This run uses the IHP SG13G2 PDK with a modified .lib file. The gates' delay, capacitance and power values were changed, so the results differ from those of the original IHP SG13G2. The other PDK files (.lef, .gds, wire RC) are unchanged.

$ cat src/rtl/zxuno_reg_port.sv
// ZX-UNO register port: a two-port indirect register interface on the Z80 I/O bus.
// A write to ADDR_PORT selects a register number. A write to DATA_PORT produces a
// one-cycle write strobe for the selected register. Reads of DATA_PORT raise a read
// level. Reads of ADDR_PORT return the selected register number.
//
// Ports:
//   clk, rst_n       system clock; asynchronous active-low reset
//   a, din           Z80 address and write data (stable while strobes are active)
//   iorq_n, rd_n,
//   wr_n, m1_n       Z80 bus strobes, asynchronous to clk
//   zxuno_addr       selected register number (registered)
//   zxuno_regrd      high while a DATA_PORT read is in progress
//   zxuno_regwr      one-cycle pulse per DATA_PORT write
//   regaddr_changed  one-cycle pulse per ADDR_PORT write
//   dout, oe         readback of zxuno_addr and its output enable for ADDR_PORT reads
//
// ADDR_PORT and DATA_PORT must differ.
module zxuno_reg_port #(
  parameter logic [15:0] ADDR_PORT = 16'hFC3B,
  parameter logic [15:0] DATA_PORT = 16'hFD3B
) (
  input  logic        clk,
  input  logic        rst_n,
  input  logic [15:0] a,
  input  logic        iorq_n,
  input  logic        rd_n,
  input  logic        wr_n,
  input  logic        m1_n,
  input  logic [7:0]  din,
  output logic [7:0]  zxuno_addr,
  output logic        zxuno_regrd,
  output logic        zxuno_regwr,
  output logic        regaddr_changed,
  output logic [7:0]  dout,
  output logic        oe
);

  // Two-flop synchronizers; bit 1 is the synchronized value.
  logic [1:0] iorq_sync, rd_sync, wr_sync, m1_sync;
  logic       iorq_s, rd_s, wr_s, m1_s;

  always_ff @(posedge clk or negedge rst_n) begin
    if (!rst_n) begin
      iorq_sync <= 2'b11;
      rd_sync   <= 2'b11;
      wr_sync   <= 2'b11;
      m1_sync   <= 2'b11;
    end else begin
      iorq_sync <= {iorq_sync[0], iorq_n};
      rd_sync   <= {rd_sync[0], rd_n};
      wr_sync   <= {wr_sync[0], wr_n};
      m1_sync   <= {m1_sync[0], m1_n};
    end
  end

  assign iorq_s = iorq_sync[1];
  assign rd_s   = rd_sync[1];
  assign wr_s   = wr_sync[1];
  assign m1_s   = m1_sync[1];

  // Interrupt acknowledge (IORQ with M1 low) is never decoded as an I/O access.
  logic io_rd, io_wr;
  assign io_rd = !iorq_s && !rd_s && m1_s;
  assign io_wr = !iorq_s && !wr_s && m1_s;

  logic hit_addr, hit_data;
  assign hit_addr = (a == ADDR_PORT);
  assign hit_data = (a == DATA_PORT);

  // After reset the synchronizers still hold their reset value of 1 for two cycles,
  // which would hide a strobe that is already active. armed[1] becomes set only once
  // both stages hold real samples, so WAIT cannot be left on stale idle values.
  logic [1:0] armed;

  always_ff @(posedge clk or negedge rst_n) begin
    if (!rst_n) begin
      armed <= 2'b00;
    end else begin
      armed <= {armed[0], 1'b1};
    end
  end

  typedef enum logic [0:0] {StIdle, StWait} state_e;
  state_e state;

  always_ff @(posedge clk or negedge rst_n) begin
    if (!rst_n) begin
      state           <= StWait;
      zxuno_addr      <= 8'h00;
      zxuno_regwr     <= 1'b0;
      regaddr_changed <= 1'b0;
    end else begin
      zxuno_regwr     <= 1'b0;
      regaddr_changed <= 1'b0;
      unique case (state)
        StIdle: begin
          if (io_wr) begin
            state <= StWait;
            if (hit_addr) begin
              zxuno_addr      <= din;
              regaddr_changed <= 1'b1;
            end else if (hit_data) begin
              zxuno_regwr <= 1'b1;
            end
          end
        end
        StWait: begin
          if (!io_wr && !io_rd && armed[1]) begin
            state <= StIdle;
          end
        end
        default: state <= StWait;
      endcase
    end
  end

  // Read decode is independent of the FSM so it tracks the whole strobe.
  assign zxuno_regrd = io_rd && hit_data;
  assign oe          = io_rd && hit_addr;
  assign dout        = zxuno_addr;

endmodule

$ cat config.mk
export PLATFORM = ihp-sg13g2
export DESIGN_NAME = zxuno_reg_port
export DESIGN_NICKNAME = d
export VERILOG_FILES = /design/src/rtl/zxuno_reg_port.sv
export SDC_FILE = /design/constraint.sdc
export NUM_CORES = 1
export LEC_CHECK = 0
export ABC_AREA = 1
export ABC_CLOCK_PERIOD_IN_PS = 1150
export BUFFER_PORTS_ARGS = -buffer_cell sg13g2_buf_1
export CORE_AREA = 35 35 98 101
export DETAILED_ROUTE_END_ITERATION = 10
export DIE_AREA = 0 0 133 136
export GPL_ROUTABILITY_DRIVEN = 0
export LIB_FILES = /design/modified/sg13g2_stdcell_typ_1p20V_25C.lib
export PLACE_DENSITY = 0.74
export SKIP_LAST_GASP = 1
export SLEW_MARGIN = 40
export SYNTH_ARGS = -nofsm -noshare
export SYNTH_HDL_FRONTEND = slang
export SYNTH_SLANG_ARGS = --single-unit
$ cat constraint.sdc
create_clock -name clk -period 1.15 [get_ports clk]
set_clock_uncertainty 0.05 [all_clocks]
set_input_delay 0.1725 -clock clk [delete_from_list [all_inputs] [get_ports clk]]
set_output_delay 0.1725 -clock clk [all_outputs]
set_load 0.005 [all_outputs]
$ cat ihp-sg13g2_excerpts/config.mk
# Some lines of ihp-sg13g2/config.mk
# The design's config.mk overrides what is set with ?=.
export DONT_USE_CELLS += \
sg13g2_lgcp_1 \
sg13g2_sighold \
sg13g2_slgcp_1 \
sg13g2_dfrbp_2
export CORE_MARGIN ?= 17.5
export PLACE_DENSITY ?= 0.65
export MIN_ROUTING_LAYER    ?= Metal2
export MAX_ROUTING_LAYER    ?= Metal5
$ cat ihp-sg13g2_excerpts/tech.lef
# Some lines of ihp-sg13g2/lef/sg13g2_tech.lef
LAYER Metal1
  TYPE ROUTING ;
  DIRECTION HORIZONTAL ;
  PITCH 0.42 ;
  WIDTH 0.16 ;
END Metal1
LAYER Metal2
  TYPE ROUTING ;
  DIRECTION VERTICAL ;
  PITCH 0.48 ;
  WIDTH 0.20 ;
END Metal2
LAYER Metal3
  TYPE ROUTING ;
  DIRECTION HORIZONTAL ;
  PITCH 0.42 ;
  WIDTH 0.20 ;
END Metal3
LAYER Metal4
  TYPE ROUTING ;
  DIRECTION VERTICAL ;
  PITCH 0.48 ;
  WIDTH 0.20 ;
END Metal4
LAYER Metal5
  TYPE ROUTING ;
  DIRECTION HORIZONTAL ;
  PITCH 0.42 ;
  WIDTH 0.20 ;
END Metal5
# Some lines of ihp-sg13g2/lef/sg13g2_stdcell.lef
SITE CoreSite
  CLASS CORE ;
  SIZE 0.48 BY 3.78 ;
END CoreSite
$ cat ihp-sg13g2_excerpts/setRC.tcl
# Some lines of ihp-sg13g2/setRC.tcl
# Resistance in kohm and capacitance in pF, per um of wire. Final timing uses extracted values instead.
set_layer_rc -layer Metal2 -resistance 2.53519E-03 -capacitance 1.69121E-04
set_layer_rc -layer Metal3 -resistance 1.54329E-03 -capacitance 1.82832E-04
set_layer_rc -layer Metal4 -resistance 6.31424E-04 -capacitance 1.66454E-04
set_layer_rc -layer Metal5 -resistance 6.84051E-04 -capacitance 8.57431E-05
set_wire_rc -signal -resistance 2.07259E-03 -capacitance 1.73072E-04
set_wire_rc -clock -resistance 2.48603E-03 -capacitance 1.44812E-04
$ cat ihp-sg13g2_excerpts/modified/cells.lib
/* modified .lib: these are not the original PDK's values */
/* Excerpt of the modified library that the flow read. It holds, for a selection of cell families,
   the type with the most total area after synthesis (run 1). Some cells of the worst setup path
   after layout (run 1) are included. Some of that path's arcs have their delay table, with only the
   index points near the path's slews and loads. Further tables are examples, with their first few
   index points only. Everything else is left out. */
/* /design/modified/sg13g2_stdcell_typ_1p20V_25C.lib (modified) */
library (sg13g2_stdcell_typ_1p20V_25C) {
  delay_model : table_lookup;
  capacitive_load_unit (1,pf);
  leakage_power_unit : "1pW";
  time_unit : "1ns";
  voltage_unit : "1V";
  nom_voltage : 1.2;
  power_lut_template (POWER_7x7ds1) {
    variable_1 : input_transition_time;
    variable_2 : total_output_net_capacitance;
  }
  lu_table_template (TIMING_DELAY_7x7ds1) {
    variable_1 : input_net_transition;
    variable_2 : total_output_net_capacitance;
  }
  power_lut_template (passive_POWER_7x1ds1) {
    variable_1 : input_transition_time;
  }
  cell (sg13g2_a21oi_1) {
    area : 9.072;
    cell_leakage_power : 184.308;
    pin (Y) {
      direction : "output";
      function : "!((A1*A2)+B1)";
      timing () {
        related_pin : "A1";
        timing_sense : negative_unate;
        timing_type : combinational;
        cell_rise (TIMING_DELAY_7x7ds1) {
          index_1 ("0.0186, 0.0966");
          index_2 ("0.001, 0.0234, 0.039");
          values ( \
            "0.041281, 0.157259, 0.236488", \
            "0.0639301, 0.185823, 0.265425" \
          );
        }
      }
    }
    pin (A1) {
      direction : "input";
      capacitance : 0.00262211;
    }
    pin (A2) {
      direction : "input";
      capacitance : 0.00265306;
    }
    pin (B1) {
      direction : "input";
      capacitance : 0.00250411;
    }
  }
  cell (sg13g2_buf_1) {
    area : 7.2576;
    cell_leakage_power : 165.475;
    pin (X) {
      direction : "output";
      function : "A";
      timing () {
        related_pin : "A";
        timing_sense : positive_unate;
        timing_type : combinational;
        cell_rise (TIMING_DELAY_7x7ds1) {
          index_1 ("0.0186, 0.0966");
          index_2 ("0.001, 0.0234");
          values ( \
            "0.0581501, 0.134919", \
            "0.0970799, 0.174597" \
          );
        }
        cell_fall (TIMING_DELAY_7x7ds1) {
          index_1 ("0.0186, 0.0966");
          index_2 ("0.001, 0.0234, 0.039");
          values ( \
            "0.061657, 0.126232, 0.167046", \
            "0.100013, 0.166299, 0.207189" \
          );
        }
      }
      internal_power () {
        related_pin : "A";
        rise_power (POWER_7x7ds1) {
          index_1 ("0.0186, 0.0966");
          index_2 ("0.001, 0.0234");
          values ( \
            "0.00497155, 0.00532825", \
            "0.00473545, 0.00502783" \
          );
        }
      }
    }
    pin (A) {
      direction : "input";
      capacitance : 0.00167491;
    }
  }
  cell (sg13g2_dfrbpq_1) {
    area : 48.9888;
    cell_leakage_power : 821.931;
    pin (Q) {
      direction : "output";
      function : "IQ";
      timing () {
        related_pin : "CLK";
        timing_sense : non_unate;
        timing_type : rising_edge;
        cell_fall (TIMING_DELAY_7x7ds1) {
          index_1 ("0.0186, 0.0966");
          index_2 ("0.001, 0.0234, 0.039");
          values ( \
            "0.163542, 0.221665, 0.258355", \
            "0.203408, 0.261664, 0.298499" \
          );
        }
      }
    }
    pin (CLK) {
      direction : "input";
      capacitance : 0.00227114;
      internal_power () {
        rise_power (passive_POWER_7x1ds1) {
          index_1 ("0.0186, 0.0966, 0.174");
          values ( \
            "0.00607574, 0.00586328, 0.00587779" \
          );
        }
      }
    }
    pin (D) {
      direction : "input";
      capacitance : 0.00116409;
    }
    pin (RESET_B) {
      direction : "input";
      capacitance : 0.00417106;
    }
    ff (IQ,IQN) {
      clear : "RESET_B'";
      clocked_on : "CLK";
      next_state : "D";
    }
  }
  cell (sg13g2_inv_1) {
    area : 5.4432;
    cell_leakage_power : 73.0837;
    pin (Y) {
      direction : "output";
      function : "!(A)";
      timing () {
        related_pin : "A";
        timing_sense : negative_unate;
        timing_type : combinational;
        cell_rise (TIMING_DELAY_7x7ds1) {
          index_1 ("0.0186, 0.0966, 0.174");
          index_2 ("0.001, 0.0234");
          values ( \
            "0.01748, 0.0721624", \
            "0.0338584, 0.108272", \
            "0.0420404, 0.136876" \
          );
        }
      }
    }
    pin (A) {
      direction : "input";
      capacitance : 0.00309685;
    }
  }
  cell (sg13g2_nand2_1) {
    area : 7.2576;
    cell_leakage_power : 120.243;
    pin (Y) {
      direction : "output";
      function : "!(A*B)";
      internal_power () {
        related_pin : "B";
        rise_power (POWER_7x7ds1) {
          index_1 ("0.0186, 0.0966");
          index_2 ("0.001, 0.0234");
          values ( \
            "0.00132352, 0.00142363", \
            "0.00122002, 0.00133127" \
          );
        }
      }
    }
    pin (A) {
      direction : "input";
      capacitance : 0.00207787;
    }
    pin (B) {
      direction : "input";
      capacitance : 0.00214425;
    }
  }
  cell (sg13g2_nand3_1) {
    area : 9.072;
    pin (Y) {
      direction : "output";
      function : "!(A*B*C)";
      timing () {
        related_pin : "A";
        timing_sense : negative_unate;
        timing_type : combinational;
        cell_fall (TIMING_DELAY_7x7ds1) {
          index_1 ("0.0186, 0.0966, 0.174");
          index_2 ("0.001, 0.0234, 0.039");
          values ( \
            "0.0351437, 0.144194, 0.218645", \
            "0.0555365, 0.173665, 0.248539", \
            "0.0685066, 0.201863, 0.278219" \
          );
        }
      }
    }
    pin (A) {
      direction : "input";
      capacitance : 0.00207343;
    }
    pin (B) {
      direction : "input";
      capacitance : 0.00216683;
    }
    pin (C) {
      direction : "input";
      capacitance : 0.002145;
    }
  }
  cell (sg13g2_nor2_1) {
    area : 7.2576;
    pin (Y) {
      direction : "output";
      function : "!(A+B)";
      timing () {
        related_pin : "A";
        timing_sense : negative_unate;
        timing_type : combinational;
        cell_rise (TIMING_DELAY_7x7ds1) {
          index_1 ("0.0186, 0.0966");
          index_2 ("0.001, 0.0234");
          values ( \
            "0.04027, 0.166", \
            "0.0629862, 0.195878" \
          );
        }
      }
    }
    pin (A) {
      direction : "input";
      capacitance : 0.00264539;
    }
    pin (B) {
      direction : "input";
      capacitance : 0.00253958;
    }
  }
  cell (sg13g2_nor2_2) {
    area : 10.8864;
    cell_leakage_power : 175.813;
    pin (Y) {
      direction : "output";
      function : "!(A+B)";
    }
    pin (A) {
      direction : "input";
      capacitance : 0.00504889;
    }
    pin (B) {
      direction : "input";
      capacitance : 0.00487576;
    }
  }
  cell (sg13g2_tiehi) {
    area : 7.2576;
    cell_leakage_power : 66.776;
    pin (L_HI) {
      direction : "output";
      function : "1";
    }
  }
}
(results with the modified .lib)
## The excerpt's cells in the synthesized netlist (run 1)

Instances and area:

| cell type | count | area (um^2) |
|---|---|---|
| dfrbpq_1 | 21 | 1028.8 |
| nand2_1 | 19 | 137.9 |
| buf_1 | 8 | 58.1 |
| nor2_2 | 5 | 54.4 |
| inv_1 | 7 | 38.1 |
| nand3_1 | 3 | 27.2 |
| a21oi_1 | 1 | 9.1 |
| nor2_1 | 1 | 7.3 |
| tiehi | 1 | 7.3 |
| other types (7) | 23 | 241.3 |
| total | 89 | 1609.4 |

## Slew, load and delay along the final worst setup path (run 1)

Loads are pin plus wire capacitance. Wire resistance can move a delay away from a plain table lookup.

- Kind: flip-flop to output port
- Clock arrival at the launching flip-flop: 0.2149 ns

Arcs:

| cell type | timing arc | edge in and out | input wire delay (ns) | input transition (ns) | output load (pF) | arc delay (ns) |
|---|---|---|---|---|---|---|
| dfrbpq_1 | CLK to Q | rise to fall | 0.0000 | 0.0635 | 0.0032 | 0.1923 |
| inv_1 | A to Y | fall to rise | 0.0000 | 0.0217 | 0.0054 | 0.0290 |
| nand3_1 | A to Y | rise to fall | 0.0000 | 0.0251 | 0.0098 | 0.0796 |
| buf_1 | A to X | fall to fall | 0.0001 | 0.0811 | 0.0051 | 0.1044 |
| nor2_1 | A to Y | fall to rise | 0.0000 | 0.0319 | 0.0024 | 0.0520 |
| buf_1 | A to X | rise to rise | 0.0000 | 0.0406 | 0.0120 | 0.1069 |

- Arrival: 0.7796 ns
- Required time: 0.9275 ns
- Setup slack: 0.1479 ns

(results with the modified .lib)
==> impl_metrics.ini, run 1 <==
[final_layout]
number_of_diodes = 0
share_of_post_route_cells_with_drive_strength_above_1_pct = 17.4
mostFrequentLayoutCells = sg13g2_buf_1 (56), sg13g2_dfrbpq_1 (21), sg13g2_nand2_1 (19)
finish.net_count = 178
post_layout_nonfiller_instances = 149
flow.area_growth_from_synthesis_pct = 31.6
layout.cells.most_common = sg13g2_buf_1

[grt]
grt_pass1_wl_um = 5530
initial_antenna_violation_count = 0
gr-total-overflow = 0
grt_max_degree = 9
global_route.usage.total_pct = 3.02
via_count_of_the_first_global_routing_pass = 726

[sta]
setup-tns-final_ns = 0
min_period_over_period_pct = 87.1
fmax_mhz = 998
grt_setup_unrepaired = no
final_max_slew_viol_count = 0
worst_slew_pin_slew_ns = 0.216
timing.slew.headroom_pct = 91.4
final_period_demand_of_the_worst_path_ns = 1.00
final_setup_violation_count = 0
final-hold-violation-count = 0
drv_fanout = 0

[pwr]
ir_worst_vdd_uv = 3760
power.density_cell_area_mw_per_mm2 = 420
p_leak_nw = 141

[placed_design]
port-buffer-count = 49
dp.final_hpwl_um = 3480
place.detailed.instances = 135

[routing]
routed_wl_um = 4040
routed_via_density = 4.93
number_of_antenna_violating_nets_in_the_routed_design = 0
firstDrtPassIters = 4
vias = 735
detailedRoute.firstIterationViolations = 57
post_drt_wl_per_cell_um = 27.1
drc = 0

[clock_tree]
cts.path.max_buffers = 2
number_of_buffers_created_by_cts = 5
worstSkewPairLatency_ns = 0.22
cts_sinks = 21
root_buffer = sg13g2_buf_2
clock_tree_from_tritoncts = done
htreeDepth = 2
worst_setup_hold_path_clk_slew_ns = 0.06

[yosys]
synth_fp_nets = 119
netlist.area_leader.share_pct = 63.9
mappedNetlistArea_mm2 = 0.00161
synth.avg_cell_area_um2 = 18.1
synth_cells = 89
ys.warnings.count = 1
netlist_top_cells_area = sg13g2_dfrbpq_1 (64%), sg13g2_nand2_1 (8.6%), sg13g2_nand4_1 (5.4%)
netlist.top_cell.by_area = sg13g2_dfrbpq_1
ys_seq_elements = 21
synth.lib_cells_used.distinct = 16
proportion_of_synthesized_chip_area_in_sequential_cells_pct = 63.9

[critical_path]
ff2ff_path_depth = 6
critical_path_peak_fanout = 2
end_kind = primary output
worst-setup-path-type = flop to primary output
worst-endpoint-arrival_ns = 0.78
cp.required_ns = 0.93
path_cells = inv_1 > nand3_1 > buf_1 > nor2_1 > buf_1
critical_path.slowest_cell = sg13g2_dfrbpq_1
cp_slowest_stage_delay_ns = 0.19
critPathMostFrequentCell = sg13g2_buf_1
worstSetupStartpointType = flop

[outcome]
result_of_the_run = completed

[floorplan]
die-height_um = 136
well_tap_count = 0
chipWidth_um = 133
core_area_mm2 = 0.00380
initial_utilization_pct = 42.3
fp-row-count = 16
io-pin-count = 50
dieArea_mm2 = 0.0181

[hold_path]
holdCritPathClass = input port to flop
min_path_cells = 3

[job]
max_cap_viol_count = 0
## cell type report
cell class	instances	area, µm²
repair buffers	61	481
fillers	214	1690
flip-flops and latches	21	1030
inverters	10	59.9
clock buffers	8	88.9
tie cells	1	7.26
multi-input cells	48	452
## flip-flops by register name, summed over array words and instances, names as in the netlist
name and count:
armed 2, iorq_sync 2, zxuno_regwr 1, regaddr_changed 1, m1_sync 2, state 1
wr_sync 2, rd_sync 2, dout 8
## report_power, final
part	total (mW)	switching [mW]	internal, mW
Clock	0.289	0.133	0.156
Sequential	0.545	0.00258	0.542
Combinational	0.0565	0.0278	0.0287
## cells by family (layout without fill, tap and decap cells)
| group | count (synthesis) | after routing | synth area share, % |
|---|---|---|---|
| DFF | 21 | 21 | 63.9 |
| AOI/OAI and AO/OA | 1 | 1 | 0.564 |
| other | 1 | 1 | 0.451 |
| and+or+nand+nor | 47 | 47 | 26.8 |
| buffers and inverters | 19 | 79 | 8.23 |
## timing repair
item | 4_1_cts | 5_1_grt
resized for setup | 0 | 2
endpoints found under the setup margin | 0 | 1
setup buffers | 0 | 2
hold buffers | 3 | 1
hold endpoints to repair | 3 | 1
## Yosys cell counts (all sizes together)
| library cell | number |
|---|---|
| nor4 | 1 |
| nand2 | 26 |
| nor2b | 3 |
| nand3 | 3 |
| dfrbpq | 21 |
| inv | 10 |
| nor2 | 6 |
| nand4 | 8 |
| buf | 9 |
| a21oi | 1 |
| tiehi | 1 |
## metrics by stage
step           hold WS [ns]  util [%]  setup WS [ns]  total power [mW]  instance area [µm²]
2_1_floorplan         0.144         -          0.366             0.569                 1610
3_3_place_gp          0.144      50.9          0.241             0.601                 1940
3_5_place_dp          0.145      50.9          0.206             0.603                 1940
4_1_cts            0.000695      54.5         0.0833             0.896                 2070
5_1_grt              0.0409      55.7        0.00603             0.928                 2120
6_report             0.0555      55.7          0.148             0.890                 2120
## worst max-delay path, delay by kind of cell, from the launching register on
family,cells,cell delay (ns)
and+or+nand+nor,2,0.13
DFF,1,0.19
buffers and inverters,3,0.24
## worst paths after layout
kind / startpoint / end / slack (ns)
setup / recovery: m1_sync[1]$_DFF_PN1_ / zxuno_regrd / 0.15
min in group asynchronous: rst_n / dout[5]$_DFFE_PN0P_ / 0.21
hold reg to reg: iorq_sync[0]$_DFF_PN1_ / iorq_sync[1]$_DFF_PN1_ / 0.16
max in group asynchronous: rst_n / dout[7]$_DFFE_PN0P_ / 0.54
setup reg to reg: m1_sync[1]$_DFF_PN1_ / dout[5]$_DFFE_PN0P_ / 0.29
hold / removal: din[7] / dout[7]$_DFFE_PN0P_ / 0.06
## layer usage
metal | track usage (%) | routed length, µm | up-vias | part of all wire (%)
Metal5 | 0 | 0 | - | 0
Metal3 | 4.92 | 1840 | 25 | 45
Metal1 | - | - | 408 | -
Metal4 | 0 | 356 | 0 | 8.8
Metal2 | 7.45 | 1850 | 302 | 46
Note: power is estimated with default switching activity, not from simulation.
==> inputs of run 2 (changes only) <==
--- a/config.mk
+++ b/config.mk
@@ -6,7 +6,7 @@
 export NUM_CORES = 1
 export LEC_CHECK = 0
 export ABC_AREA = 1
-export ABC_CLOCK_PERIOD_IN_PS = 1150
+export ABC_CLOCK_PERIOD_IN_PS = 1100
 export BUFFER_PORTS_ARGS = -buffer_cell sg13g2_buf_1
 export CORE_AREA = 35 35 98 101
 export DETAILED_ROUTE_END_ITERATION = 10
==> constraint.sdc (replaced) <==
create_clock -name clk -period 1.1 [get_ports clk]
set_clock_uncertainty 0.05 [all_clocks]
set_input_delay 0.165 -clock clk [delete_from_list [all_inputs] [get_ports clk]]
set_output_delay 0.165 -clock clk [all_outputs]
set_load 0.005 [all_outputs]
(results with the modified .lib)
==> run 2 against run 1 <==
Compared with the run above:
- clock power increased by 5%
- critical endpoint is now oe
- sequential share of layout area up 0.083 points
- highest routed layer unchanged
- worst hold slack worse by 0.0015 ns
- sequential power rose by 4.4%
==> impl_metrics.ini, run 2 (synthesis gave the netlist of run 1 again) <==
[outcome]
result_of_the_run = completed

[critical_path]
reg_to_reg_slack_setup_ns = 0.24
cp.required_ns = 0.88
worstSetupStartpointType = flop
worst-endpoint-arrival_ns = 0.75
ff2ff_path_depth = 5
end_kind = primary output
critical_path_peak_fanout = 3
worst_r2r_startpoint = iorq_sync[1]$_DFF_PN1_
cp.buffers_inverters = 1
worst-setup-path-type = flop to primary output
cpLargestDelayFamily = flip-flops
cp_slowest_stage_delay_ns = 0.21
worst_r2r_endpoint = dout[5]$_DFFE_PN0P_
critical_path.slowest_cell = sg13g2_dfrbpq_1
path_cells = nand3_1 > nor4_2 > buf_2

[sta]
final-hold-violation-count = 0
fmax_mhz = 1040
min_period_over_period_pct = 87.8
layout_setup_ws_ns = 0.134
worst_slew_pin_slew_ns = 0.179
final_max_slew_viol_count = 0
grt_setup_unrepaired = no
timing.slew.headroom_pct = 92.9
final_period_demand_of_the_worst_path_ns = 0.966
setup-tns-final_ns = 0
drv_fanout = 0
final_setup_violation_count = 0
hold-worst-slack_ns = 0.0540

[clock_tree]
clock_tree_from_tritoncts = done
worst_setup_hold_path_clk_slew_ns = 0.07
root_buffer = sg13g2_buf_2
number_of_buffers_created_by_cts = 5
worstSkewPairLatency_ns = 0.21
htreeDepth = 2
cts_sinks = 21
cts.path.max_buffers = 2

[routing]
detailedRoute.firstIterationViolations = 29
vias = 698
drc = 0
firstDrtPassIters = 4
routed_wl_um = 4100
number_of_antenna_violating_nets_in_the_routed_design = 0
post_drt_wl_per_cell_um = 27.7
routed_via_density = 4.72

[hold_path]
holdCritPathClass = input port to flop
min_path_cells = 3
hold_end = dout[4]$_DFFE_PN0P_
min_from = din[4]

[job]
max_cap_viol_count = 0

[floorplan]
initial_utilization_pct = 42.3
well_tap_count = 0
die-height_um = 136
core_area_mm2 = 0.00380
chipWidth_um = 133
io-pin-count = 50
fp-row-count = 16
dieArea_mm2 = 0.0181

[final_layout]
mostFrequentLayoutCells = sg13g2_buf_1 (53), sg13g2_dfrbpq_1 (21), sg13g2_nand2_1 (19)
number_of_flip_flops_in_the_largest_register = 8
share_of_post_route_cells_with_drive_strength_above_1_pct = 18.9
number_of_diodes = 0
finish.net_count = 177
flow.area_growth_from_synthesis_pct = 31.3
layout.cells.most_common = sg13g2_buf_1

[grt]
global_route.usage.total_pct = 3.05
busiest_layer = Metal2
grt_pass1_wl_um = 5670
via_count_of_the_first_global_routing_pass = 736
grt_max_degree = 9
initial_antenna_violation_count = 0
gr-total-overflow = 0
grt_metal2_usage_pct = 7.61
use_metal3_pct = 4.91
global_route_track_usage_on_metal4_pct = 0

[placed_design]
dpl_worst_slack_ns = 0.166
dp.final_hpwl_um = 3560
port-buffer-count = 49

[pwr]
ir_worst_vdd_uv = 4350
p_leak_nw = 141
power.density_cell_area_mw_per_mm2 = 441
-- run 2: cell count changes in the layout (fill, tap and decap cells not counted) --
cell / change
sg13g2_buf_1: -3
sg13g2_buf_2: +2
-- run 2: worst max-delay path by stage --
stage / start / endpoint / depth (start not counted)
floorplan: a[6] / dout[0]$_DFFE_PN0P_ / 9
global placement: a[6] / dout[3]$_DFFE_PN0P_ / 9
detailed placement: a[6] / dout[5]$_DFFE_PN0P_ / 10
CTS: iorq_sync[1]$_DFF_PN1_ / oe / 3
global route: m1_sync[1]$_DFF_PN1_ / oe / 4
finish: iorq_sync[1]$_DFF_PN1_ / oe / 3
-- run 2: through the flow --
stage	area, µm²	util (%)	std cells	power, mW
2_1_floorplan	1610	-	89	0.595
3_3_place_gp	1940	51.0	135	0.629
3_5_place_dp	1940	51.0	135	0.632
4_1_cts	2080	54.6	146	0.940
5_1_grt	2110	55.6	148	0.983
6_report	2110	55.6	148	0.932
-- run 2: metal layers --
metal	vias up	wire [µm]
Metal1	404	-
Metal2	288	2260
Metal3	6	1820
Metal4	0	21
Metal5	-	0
-- run 2: what timing repair did --
action	in CTS	in global routing
setup buffers	0	1
hold buffers	3	1
endpoints found under the hold margin	3	1
resized for setup	0	2
endpoints found under the setup margin	0	1
-- run 2: final cells by class --
cell class                 count  area [µm²]
timing repair buffer          60         477
inverter                      10        59.9
sequential                    21        1030
multi-input combinational     48         452
fill                         219        1690
clock buffer                   8        88.9
tie                            1        7.26
-- run 2: where the power goes --
part | internal (mW) | switching (mW)
Clock | 0.163 | 0.140
Sequential | 0.566 | 0.00280
Combinational | 0.0303 | 0.0294
-- run 2: tightest hold or removal path: stages --
cell	delay [ns]
sg13g2_buf_1	0.06
sg13g2_nand4_1	0.03
sg13g2_nand2_1	0.04
==> inputs of run 3 (changes only) <==
--- a/config.mk
+++ b/config.mk
@@ -8,9 +8,9 @@
 export ABC_AREA = 1
 export ABC_CLOCK_PERIOD_IN_PS = 1100
 export BUFFER_PORTS_ARGS = -buffer_cell sg13g2_buf_1
-export CORE_AREA = 35 35 98 101
+export CORE_AREA = 18 18 81 84
 export DETAILED_ROUTE_END_ITERATION = 10
-export DIE_AREA = 0 0 133 136
+export DIE_AREA = 0 0 99 102
 export GPL_ROUTABILITY_DRIVEN = 0
 export LIB_FILES = /design/modified/sg13g2_stdcell_typ_1p20V_25C.lib
 export PLACE_DENSITY = 0.74
(results with the modified .lib)
==> run 3 against run 2 <==
Compared with the run above:
- via count down 1.3%
- die area down 44%
- maximum frequency down 0.54%
- register-to-register slack about the same
- setup slack worse by 0.0052 ns
- sequential cell count unchanged
- count of clock-buffer cells in the layout unchanged
- non-clock buffer count up 1
- critical path type unchanged
- critical endpoint unchanged
==> impl_metrics.ini, run 3 (synthesis gave the netlist of run 1 again) <==
[clock_tree]
worstSkewPairLatency_ns = 0.22
worst_setup_hold_path_clk_slew_ns = 0.07
cts.path.max_buffers = 2
htreeDepth = 2
cts_sinks = 21
root_buffer = sg13g2_buf_2
number_of_buffers_created_by_cts = 5
clock_tree_from_tritoncts = done

[hold_path]
holdCritPathClass = input port to flop
min_path_cells = 3
hold_end = dout[0]$_DFFE_PN0P_
min_from = din[0]

[critical_path]
cp.required_ns = 0.88
worst-endpoint-arrival_ns = 0.76
path_cells = inv_1 > nand3_1 > nor4_2 > buf_2
worst_r2r_startpoint = m1_sync[1]$_DFF_PN1_
critical_path.slowest_cell = sg13g2_dfrbpq_1
reg_to_reg_slack_setup_ns = 0.25
crit_start = m1_sync[1]$_DFF_PN1_
worst-setup-path-type = flop to primary output
ff2ff_path_depth = 6
cp_slowest_stage_delay_ns = 0.19
end_kind = primary output
worstSetupStartpointType = flop
critical_path_peak_fanout = 3
worst_r2r_endpoint = dout[6]$_DFFE_PN0P_

[grt]
grt_pass1_wl_um = 4870
grt_max_degree = 9
gr-total-overflow = 0
global_route.usage.total_pct = 4.64
via_count_of_the_first_global_routing_pass = 718
initial_antenna_violation_count = 0

[final_layout]
finish.net_count = 178
post-route-cell-area_mm2 = 0.00212
number_of_flip_flops_in_the_largest_register = 8
share_of_post_route_cells_with_drive_strength_above_1_pct = 18.8
flow.area_growth_from_synthesis_pct = 31.8
mostFrequentLayoutCells = sg13g2_buf_1 (54), sg13g2_dfrbpq_1 (21), sg13g2_nand2_1 (19)
layout.cells.most_common = sg13g2_buf_1
number_of_diodes = 0

[routing]
drc = 0
metal3WireLength_um = 1210
routed_via_density = 4.62
number_of_antenna_violating_nets_in_the_routed_design = 0
routed_wl_um = 3200
firstDrtPassIters = 4
vias = 689
detailroute.wirelength.metal4_um = 8
detailedRoute.firstIterationViolations = 27
wl_metal2_um = 1980
post_drt_wl_per_cell_um = 21.5

[sta]
min_period_over_period_pct = 88.3
grt_setup_unrepaired = no
final_max_slew_viol_count = 0
timing.slew.headroom_pct = 92.9
fmax_mhz = 1030
hold-worst-slack_ns = 0.0476
final-hold-violation-count = 0
final_period_demand_of_the_worst_path_ns = 0.971
worst_slew_pin_slew_ns = 0.179
setup-tns-final_ns = 0
final_setup_violation_count = 0
drv_fanout = 0

[floorplan]
well_tap_count = 0
initial_utilization_pct = 40.1
io-pin-count = 50
dieArea_mm2 = 0.0101
die-height_um = 102
core_area_mm2 = 0.00401
chipWidth_um = 99
fp-row-count = 17

[pwr]
ir_worst_vdd_uv = 5250
power.share.switching_pct = 18.3
power.internal_mw = 0.760
power.density_cell_area_mw_per_mm2 = 438
power_mw = 0.930
p_seq_share_pct = 61.2
p_leak_nw = 153
power.clock.fraction_pct = 32.3
p_switching_mw = 0.170
p_comb_share_pct = 6.5

[outcome]
result_of_the_run = completed

[placed_design]
port-buffer-count = 49
dp.final_hpwl_um = 2570
post_dp_cell_area_mm2 = 0.00195

[job]
max_cap_viol_count = 0
==> run 3: cell count changes in the layout (fill, tap and decap cells not counted) <==
cell | before | now
sg13g2_buf_1 | 53 | 54
==> run 3: cell type report <==
class,count,area [µm²]
fill,245,1890
sequential,21,1030
timing repair buffer,61,484
multi-input combinational,48,452
clock buffer,8,88.9
inverter,10,59.9
tie,1,7.26
==> run 3: critical path, delay by kind of cell (launching register included) <==
kind	cells	cell delay [ns]
DFF	1	0.19
buffers and inverters	2	0.16
and+or+nand+nor	2	0.20
==> run 3: layer usage <==
| metal | track usage [%] | up-vias | part of all wire (%) |
|---|---|---|---|
| Metal3 | 6.24 | 4 | 38 |
| Metal1 | - | 407 | - |
| Metal4 | 0 | 0 | 0.25 |
| Metal5 | 0 | - | 0 |
| Metal2 | 13.0 | 278 | 62 |
==> run 3: how the worst max path moves through the flow <==
stage | end
floorplan | dout[0]$_DFFE_PN0P_
global placement | dout[6]$_DFFE_PN0P_
detailed placement | dout[2]$_DFFE_PN0P_
CTS | oe
global route | oe
finish | oe
==> run 3: repair_timing <==
item	in CTS	in global routing
setup endpoints to repair	0	1
endpoints found under the hold margin	2	2
hold buffers	2	2
setup buffers	0	1
resized for setup	0	2
==> run 3: metrics by stage <==
| step | setup WS, ns | cells | util, % |
|---|---|---|---|
| 2_1_floorplan | 0.323 | 89 | - |
| 3_3_place_gp | 0.194 | 136 | 48.6 |
| 3_5_place_dp | 0.177 | 136 | 48.6 |
| 4_1_cts | 0.0455 | 146 | 51.6 |
| 5_1_grt | 0.0244 | 149 | 52.9 |
| 6_report | 0.129 | 149 | 52.9 |
==> run 3: power by group through the flow <==
stage / Clock (mW) / Combinational [mW] / Sequential, mW
after detailed placement: 0 / 0.0527 / 0.579
after global placement: 0 / 0.0495 / 0.579
after global routing: 0.350 / 0.0697 / 0.568
after floorplan: 0 / 0.0158 / 0.579
after CTS: 0.310 / 0.0569 / 0.569
final: 0.300 / 0.0602 / 0.569
